===== config.mk =====
export PLATFORM = ihp-sg13g2
export DESIGN_NAME = ma_lsu
export DESIGN_NICKNAME = d
export VERILOG_FILES = /design/src/rtl/ma_lsu.sv
export SDC_FILE = /design/constraint.sdc
export NUM_CORES = 1
export LEC_CHECK = 0
export ABC_AREA = 1
export BUFFER_PORTS_ARGS = -buffer_cell sg13g2_buf_2
export CAP_MARGIN = 0
export CELL_PAD_IN_SITES_DETAIL_PLACEMENT = 1
export CELL_PAD_IN_SITES_GLOBAL_PLACEMENT = 2
export CORE_UTILIZATION = 23
export DETAILED_ROUTE_END_ITERATION = 8
export GPL_TIMING_DRIVEN = 1
export PLACE_DENSITY = 0.95
export SYNTH_ARGS = -nofsm -noshare
export SYNTH_HDL_FRONTEND = slang
export SYNTH_SLANG_ARGS = --single-unit

===== constraint.sdc =====
create_clock -name i_clk -period 2.1 [get_ports i_clk]
set_input_delay 0.21 -clock i_clk [delete_from_list [all_inputs] [get_ports i_clk]]
set_output_delay 0.21 -clock i_clk [all_outputs]
set_load 0.01 [all_outputs]

===== src/rtl/ma_lsu.sv =====
// MA-stage load/store unit: drives a byte-enabled 1R1W data RAM and returns one
// aligned, extended response per request through a one-entry valid/ready register.
module ma_lsu #(
    parameter int AW = 10
) (
    input  logic          i_clk,
    input  logic          i_rst,
    input  logic          i_req_valid,
    output logic          o_req_ready,
    input  logic          i_req_we,
    input  logic [1:0]    i_req_size,
    input  logic          i_req_unsigned,
    input  logic [31:0]   i_req_addr,
    input  logic [31:0]   i_req_wdata,
    input  logic [4:0]    i_req_rd,
    output logic          o_rsp_valid,
    input  logic          i_rsp_ready,
    output logic [31:0]   o_rsp_rdata,
    output logic [4:0]    o_rsp_rd,
    output logic          o_rsp_is_load,
    output logic          o_rsp_err,
    output logic [AW-1:0] o_ram_radr,
    input  logic [31:0]   i_ram_rdata,
    output logic [AW-1:0] o_ram_wadr,
    output logic [31:0]   o_ram_wdata,
    output logic [3:0]    o_ram_wen
);

    logic          r_rsp_valid;
    logic [4:0]    r_rsp_rd;
    logic          r_rsp_is_load;
    logic          r_rsp_err;
    logic [AW-1:0] r_hold_adr;
    logic [1:0]    r_off;
    logic [1:0]    r_size;
    logic          r_unsigned;

    logic          w_acc;
    logic          w_err;
    logic [7:0]    w_byte;
    logic [15:0]   w_half;

    assign o_req_ready = !i_rst && (!r_rsp_valid || i_rsp_ready);
    assign w_acc       = i_req_valid && o_req_ready;

    assign w_err = (i_req_size == 2'b11)
                || (i_req_size == 2'b01 && i_req_addr[0])
                || (i_req_size == 2'b10 && i_req_addr[1:0] != 2'b00)
                || (i_req_addr[31:AW+2] != '0);

    always_ff @(posedge i_clk) begin
        if (i_rst) begin
            r_rsp_valid   <= 1'b0;
            r_rsp_rd      <= '0;
            r_rsp_is_load <= 1'b0;
            r_rsp_err     <= 1'b0;
            r_hold_adr    <= '0;
            r_off         <= '0;
            r_size        <= '0;
            r_unsigned    <= 1'b0;
        end else if (w_acc) begin
            r_rsp_valid   <= 1'b1;
            r_rsp_rd      <= i_req_rd;
            r_rsp_is_load <= !i_req_we;
            r_rsp_err     <= w_err;
            r_hold_adr    <= i_req_addr[AW+1:2];
            r_off         <= i_req_addr[1:0];
            r_size        <= i_req_size;
            r_unsigned    <= i_req_unsigned;
        end else if (i_rsp_ready) begin
            r_rsp_valid   <= 1'b0;
        end
    end

    // Re-presenting the held address during a stall keeps the RAM read data stable.
    assign o_ram_radr = w_acc ? i_req_addr[AW+1:2] : r_hold_adr;
    assign o_ram_wadr = i_req_addr[AW+1:2];

    always_comb begin
        o_ram_wdata = i_req_wdata;
        o_ram_wen   = 4'b0000;
        case (i_req_size)
            2'b00:   o_ram_wdata = {4{i_req_wdata[7:0]}};
            2'b01:   o_ram_wdata = {2{i_req_wdata[15:0]}};
            default: o_ram_wdata = i_req_wdata;
        endcase
        if (w_acc && i_req_we && !w_err) begin
            case (i_req_size)
                2'b00:   o_ram_wen = 4'b0001 << i_req_addr[1:0];
                2'b01:   o_ram_wen = i_req_addr[1] ? 4'b1100 : 4'b0011;
                2'b10:   o_ram_wen = 4'b1111;
                default: o_ram_wen = 4'b0000;
            endcase
        end
    end

    assign w_byte = i_ram_rdata[{r_off, 3'b000} +: 8];
    assign w_half = i_ram_rdata[{r_off[1], 4'b0000} +: 16];

    always_comb begin
        o_rsp_rdata = '0;
        if (r_rsp_valid && r_rsp_is_load && !r_rsp_err) begin
            case (r_size)
                2'b00:   o_rsp_rdata = {{24{!r_unsigned && w_byte[7]}}, w_byte};
                2'b01:   o_rsp_rdata = {{16{!r_unsigned && w_half[15]}}, w_half};
                default: o_rsp_rdata = i_ram_rdata;
            endcase
        end
    end

    assign o_rsp_valid   = r_rsp_valid;
    assign o_rsp_rd      = r_rsp_rd;
    assign o_rsp_is_load = r_rsp_is_load;
    assign o_rsp_err     = r_rsp_err;

endmodule


==> results of run 1 <==
-- cell type report --
| type | count | area, sq um | share of cell area (%) |
|---|---|---|---|
| clock buffer | 5 | 72.6 | 1.18 |
| clock inverter | 1 | 5.44 | 0.0887 |
| inverter | 49 | 267 | 4.35 |
| multi-input combinational | 265 | 2420 | 39.5 |
| sequential | 23 | 1130 | 18.4 |
| tie | 23 | 167 | 2.72 |
| timing repair buffer | 233 | 2080 | 33.8 |
-- registers in the layout, indices dropped and copies added (netlist names) --
register and cells:
o_rsp_err 1, o_rsp_rd 5, r_unsigned 1, r_off 2, r_size 2, o_rsp_is_load 1
o_rsp_valid 1, r_hold_adr 10
-- placed cells by master (no fill, tap or decap), drive strengths merged --
cell | Yosys | layout
buf | 39 | 238
nand2 | 75 | 75
inv | 49 | 50
o21ai | 43 | 43
nor2 | 43 | 43
a21oi | 37 | 37
dfrbpq | 23 | 23
tiehi | 1 | 23
nand3 | 19 | 19
a22oi | 13 | 13
mux2 | 12 | 12
nand2b | 11 | 11
nor4 | 5 | 5
nor3 | 4 | 4
nor2b | 2 | 2
nand3b | 1 | 1
-- worst max-delay path: cells and delay by family (launching register included) --
family,cells,cell delay (ns)
compound gates,2,0.19
buf+inv,4,0.67
simple gates,2,0.20
flops,1,0.20
-- stage by stage --
| stage | total power (uW) | instances | hold slack (ns) |
|---|---|---|---|
| 2_1_floorplan | 842 | 399 | 0.266 |
| 3_3_place_gp | 1020 | 593 | 0.291 |
| 3_5_place_dp | 1030 | 593 | 0.298 |
| 4_1_cts | 1220 | 599 | 0.163 |
| 5_1_grt | 1280 | 599 | 0.157 |
| 6_report | 1200 | 599 | 0.172 |
-- logic make-up (layout without fill, tap and decap cells) --
kind of cell           after synthesis  count (layout)  share of synthesized area (%)
AND/OR/NAND/NOR                    160             160                           30.9
other                                1              23                          0.175
buffers and inverters               88             288                           14.2
AO/OA/AOI/OAI                       93              93                           22.2
multiplexers                        12              12                           5.25
flip-flops                          23              23                           27.2
-- Yosys cell counts --
master / instances / share of area (%)
o21ai_1: 43 / 9.4
buf_8: 2 / 1.1
nand3b_1: 1 / 0.31
nor2_1: 41 / 7.2
buf_1: 33 / 5.8
nand2b_1: 11 / 2.4
dfrbpq_1: 23 / 27
nand3_1: 19 / 4.2
nor4_1: 5 / 1.3
a21oi_2: 10 / 3.5
tiehi: 1 / 0.18
nor3_1: 2 / 0.44
nand2_2: 3 / 0.79
buf_2: 4 / 0.88
nand2_1: 72 / 13
nor2_2: 2 / 0.53
a21oi_1: 27 / 5.9
a22oi_1: 13 / 3.4
nor2b_1: 2 / 0.44
mux2_1: 12 / 5.3
nor3_2: 2 / 0.79
inv_1: 49 / 6.4
-- report_power, final --
group	switching, uW	internal, uW	total, uW
sequential	10.6	626	637
clock	95.5	89.3	185
combinational	215	167	382
total	321	883	1200
-- layer usage --
layer	part of all wire [%]	GRT usage, %	vias to the layer above	wire length, um
Metal1	-	-	1642	-
Metal2	58	19.4	1384	9090
Metal4	2.2	0	0	349
Metal5	0	0	-	0
Metal3	40	10.7	32	6290
-- worst paths after layout --
| kind | from | end | slack, ns | cells after the start |
|---|---|---|---|---|
| worst min register to register | o_rsp_rd[4] | o_rsp_rd[4] | 0.30 | 2 |
| worst max register to register | o_rsp_valid | o_rsp_rd[2] | 0.66 | 9 |
| worst max-delay path | r_off[1] | o_rsp_rdata[6] | 0.44 | 8 |
| worst min-delay path | i_req_we | o_rsp_is_load | 0.17 | 2 |
==> results_dict.tcl, run 1 <==
set metrics [dict create \
    period_needed_ns 1.66 \
    drive_gt1_share_pct 38.2 \
    finalWorstSetupSlack_ns 0.444 \
    hold_viol_final 0 \
    cts_resized 0 \
    place_ws_ns 0.623 \
    cts_setup_buffers 0 \
    ant_nets 0 \
    cts.sinks 23 \
    endpoint_kind "primary output" \
    num-nets-final 709 \
    fmax_mhz 604 \
    finalInstanceArea_sq_um 6140 \
    areaGrowthSynthToFinish_pct 48.1 \
    drv_slew 0 \
    setup_viol 0 \
    seq_area_frac_synth_pct 27.2 \
    drv_fanout 0 \
    critPathMaxStageDelay_ns 0.20 \
    fin_setup_tns_ns 0 \
    routed_via_density 5.11 \
    syn_inst 377 \
    die_y_um 169 \
    well_tap_count 0 \
    finalClockSkew_ns 0.00121 \
    cts.clk_slew.worst_paths_ns 0.04 \
    synth.distinct_cells 22 \
    hold_class "in2reg" \
    first_pass_iters 4 \
    grt_pass1_vias 3343 \
    vdd.ir_drop.worst_mv 1.41 \
    grt_max_degree 9 \
    finalCritPeriodShare_pct 78.9 \
    p_leak_uw 0.687 \
    dp_hpwl_um 14000 \
    critPathKind "reg2out" \
    cts_buffers 5 \
    grt_pass1_wl_um 23800 \
    final_util_pct 34.6 \
    drv_cap 0 \
    diodes 0 \
    n_fill_cell 1451 \
    slew_headroom_pct 83.9 \
    avgSynthCellArea_sq_um 11.0 \
    clockRootBuffer "buf_4" \
    io_buffer_count 205 \
    cp_slowest_cell "dfrbpq_1" \
    antenna_found_initial 0 \
    power_density_nw_per_um2 196 \
    die-area_sq_um 28600 \
    drt_wl_total_um 15700 \
    clkLatencyLatePin_ns 0.19 \
    row_count 35 \
    drc_errors 0 \
    grtUsageTotal_pct 7.26 \
    ys.warnings.count 1 \
    start_util_pct 23.4 \
    tightest_slew_ns 0.405 \
    crit_top_cell "buf_1" \
    die_x_um 169 \
    htree_levels 2 \
    postCtsHoldBufs 0 \
    core_sq_um 17700 \
    worstPathRequired_ns 1.89 \
    dr.first_iter.drc_count 126 \
    io_pins 206 \
    wl_per_cell_um 26.3 \
    crit_fanout 8 \
    start_kind "register" \
    crit_path_cell_trace "buf_1 -> buf_1 -> buf_1 -> nand2_1 -> o21ai_1 -> nand2_1 -> a21oi_1 -> buf_2" \
    gp_congestion 0.609 \
    crit_arrival_ns 1.45 \
    status "complete, no violations" \
    rsz0062_at_grt "no" \
    synth_area_sq_um 4150 \
    cts_buffer_depth 2 \
    cts_tree "done" \
    ys_seq_elements 23 \
    vias 3058 \
    place_area_sq_um 6060 \
    overflow 0 \
]
Note: power is estimated with default switching activity, not from simulation.
==> run 2: changes to the inputs <==
==> config.mk (replaced) <==
export PLATFORM = ihp-sg13g2
export DESIGN_NAME = ma_lsu
export DESIGN_NICKNAME = d
export VERILOG_FILES = /design/src/rtl/ma_lsu.sv
export SDC_FILE = /design/constraint.sdc
export NUM_CORES = 1
export LEC_CHECK = 0
export ABC_AREA = 0
export BUFFER_PORTS_ARGS = -buffer_cell sg13g2_buf_2
export CAP_MARGIN = 0
export CELL_PAD_IN_SITES_DETAIL_PLACEMENT = 1
export CELL_PAD_IN_SITES_GLOBAL_PLACEMENT = 2
export CORE_UTILIZATION = 22
export DETAILED_ROUTE_END_ITERATION = 8
export GPL_TIMING_DRIVEN = 1
export PLACE_DENSITY = 0.92
export SYNTH_ARGS = -nofsm -noshare
export SYNTH_HDL_FRONTEND = slang
export SYNTH_SLANG_ARGS = --single-unit
==> constraint.sdc (replaced) <==
create_clock -name i_clk -period 1.55 [get_ports i_clk]
set_input_delay 0.155 -clock i_clk [delete_from_list [all_inputs] [get_ports i_clk]]
set_output_delay 0.155 -clock i_clk [all_outputs]
set_load 0.01 [all_outputs]
==> run 2 against run 1 <==
Against the previous run: flip-flop and latch count did not move; hold slack got worse by 0.048 ns; count of clock-buffer cells in the layout unchanged; combinational power increased by 36%; critical endpoint is now o_rsp_rdata[10]; critical path depth decreased by 1; utilization is 0.70 points lower; worst setup slack lost 0.28 ns; global-route usage fell by 0.47 points; cell area hardly changed; via count fell by 5.2%; sequential share of layout area is essentially flat.
==> results_dict.tcl, run 2 <==
set metrics [dict create \
    rsz0062_at_grt "no" \
    finalClockSkew_ns 0.00264 \
    finalInstanceArea_sq_um 6140 \
    drt_wl_total_um 15800 \
    slew_headroom_pct 84.7 \
    syn_inst 320 \
    grt_pass1_wl_um 22800 \
    power_density_nw_per_um2 265 \
    worstPathRequired_ns 1.39 \
    wl_metal3_um 5990 \
    largest_reg_flops 10 \
    endpoint_kind "primary output" \
    hold_class "in2reg" \
    setup_viol 0 \
    cts_tree "done" \
    num-nets-final 654 \
    areaGrowthSynthToFinish_pct 47.8 \
    synth_most_common_cell "nand2_1" \
    crit_fanout 8 \
    critPathKind "reg2out" \
    cts.sinks 23 \
    rr_endpoint "r_hold_adr[8]" \
    crit_path_cell_trace "buf_2 -> buf_1 -> nor2b_1 -> a21o_1 -> a22oi_1 -> o21ai_1 -> buf_2" \
    status "complete, no violations" \
    finalCritPeriodShare_pct 89.6 \
    io_buffer_count 205 \
    top_register "r_hold_adr" \
    cts_buffers 5 \
    dr.first_iter.drc_count 131 \
    r2r_slack_ns 0.46 \
    min_to "o_rsp_rd[2]" \
    die_x_um 172 \
    clockRootBuffer "buf_4" \
    wl_per_cell_um 29.0 \
    reg2reg_depth 5 \
    fin_setup_tns_ns 0 \
    cts_buffer_depth 2 \
    vdd.ir_drop.worst_mv 4.22 \
    well_tap_count 0 \
    drc_errors 0 \
    crit_top_cell "buf_2" \
    crit_arrival_ns 1.23 \
    postCtsHoldBufs 0 \
    yosys.area.top_type "dfrbpq_1" \
    min_from "i_req_rd[2]" \
    diodes 0 \
    cp_slowest_cell "dfrbpq_1" \
    multi_input_area_sq_um 2590 \
    crit_family "buffers and inverters" \
    dr_wl_metal4_um 191 \
    tightest_slew_ns 0.383 \
    place_area_sq_um 6020 \
    seqCellArea_sq_um 1130 \
    critical_path_cell_count 7 \
    mostFrequentLayoutCells "buf_2, nand2_1, a21oi_1" \
    hold_viol_final 0 \
    drive_gt1_share_pct 41.4 \
    routed_via_density 5.33 \
    drv_fanout 0 \
    final_common_cell "buf_2" \
    cts.clk_slew.worst_paths_ns 0.05 \
    critPathMaxStageDelay_ns 0.25 \
    row_count 35 \
    core_sq_um 18100 \
    hold_depth 3 \
    avgSynthCellArea_sq_um 13.0 \
    fmax_mhz 720 \
    grt_pass1_vias 3177 \
    vias 2900 \
    clkLatencyLatePin_ns 0.18 \
    ys.warnings.count 1 \
    gp_congestion 0.597 \
    synth_area_sq_um 4160 \
    hold_ws_ns 0.125 \
    die-area_sq_um 29700 \
    p_leak_uw 0.722 \
    drv_cap 0 \
    die_y_um 172 \
    synth_common_cells "nand2_1, a21oi_1, buf_1" \
    cp_num_buf_inv 3 \
    n_fill_cell 1423 \
    seq_area_frac_synth_pct 27.1 \
    htree_levels 2 \
    wl_metal2_um 9600 \
    ys_seq_elements 23 \
    synth_top_area_share_pct 27.1 \
    start_kind "register" \
    drv_slew 0 \
    overflow 0 \
    start_util_pct 23.0 \
    synth.distinct_cells 30 \
    synth.top_cells.by_area "dfrbpq_1, mux2_1, a21oi_1, nand2_1, o21ai_1" \
    io_pins 206 \
    period_needed_ns 1.39 \
    antenna_found_initial 0 \
    dp_hpwl_um 13900 \
    ys.flop_type "dfrbpq_1" \
    timing.rr.start "o_rsp_valid" \
    grtUsageTotal_pct 6.79 \
    ant_nets 0 \
    grt_max_degree 9 \
    first_pass_iters 4 \
]
-- run 2: changes by cell type after synthesis, moves of 5 or more --
cell,before,now
o21ai_1,43,31
a21oi_1,27,35
a21oi_2,10,0
mux2_1,12,28
nand2_1,72,40
nor2b_1,2,29
nand3_1,19,1
a21o_1,0,16
inv_1,49,5
a22oi_1,13,18
nor2_1,41,7
-- run 2: area by class of cell --
| class | instances | share of cell area [%] |
|---|---|---|
| clock buffers | 5 | 1.18 |
| clock inverters | 1 | 0.0886 |
| multi-input cells | 246 | 42.2 |
| tie cells | 23 | 2.72 |
| repair buffers | 241 | 35.0 |
| flip-flops and latches | 23 | 18.3 |
| inverters | 5 | 0.443 |
-- run 2: worst max-delay path by stage --
stage,to,startpoint
6_report,o_rsp_rdata[10],r_off[1]
5_1_grt,o_rsp_rdata[6],r_off[0]
4_1_cts,o_rsp_rdata[20],r_off[1]
3_5_place_dp,o_rsp_rdata[13],r_off[1]
3_3_place_gp,o_rsp_rdata[8],r_off[1]
2_1_floorplan,o_rsp_rdata[0],r_off[1]
-- run 2: routing by layer --
layer | up-vias | global-route usage [%] | part of all wire [%]
Metal5 | - | 0 | 0
Metal4 | 0 | 0 | 1.2
Metal3 | 28 | 9.51 | 38
Metal2 | 1334 | 18.7 | 61
Metal1 | 1538 | - | -
-- run 2: logic make-up (layout without fill, tap and decap cells) --
| group | after synthesis | in the layout | share of synthesized area (%) |
|---|---|---|---|
| AO/OA/AOI/OAI | 100 | 100 | 24.0 |
| XOR/XNOR | 1 | 1 | 0.349 |
| buffers and inverters | 50 | 252 | 10.3 |
| flip-flops | 23 | 23 | 27.1 |
| multiplexers | 28 | 28 | 12.2 |
| other | 1 | 23 | 0.175 |
| AND/OR/NAND/NOR | 117 | 117 | 25.8 |
-- run 2: stage by stage --
step | setup slack [ns] | instances | total power [uW] | util, %
floorplan | 0.538 | 342 | 1140 | -
global placement | 0.235 | 534 | 1370 | 33.2
detailed placement | 0.176 | 534 | 1380 | 33.2
CTS | 0.0361 | 541 | 1640 | 33.8
global route | 0.0182 | 544 | 1720 | 33.9
finish | 0.161 | 544 | 1630 | 33.9
-- run 2: power breakdown --
part	switching, uW	internal, uW
registers	14.0	843
clock network	128	121
logic	262	259
total	404	1220
-- run 2: worst reg2reg max path, stage by stage, from the launching register on --
cell and delay (ns):
dfrbpq_1 0.21, nand2b_1 0.13, and2_1 0.20, buf_2 0.16, mux2_1 0.16, nor2b_1 0.10
-- run 2: timing repair --
item,4_1_cts,5_1_grt
gates resized for setup,0,1
setup buffers,1,3
setup endpoints to repair,8,17
pin swaps,1,1
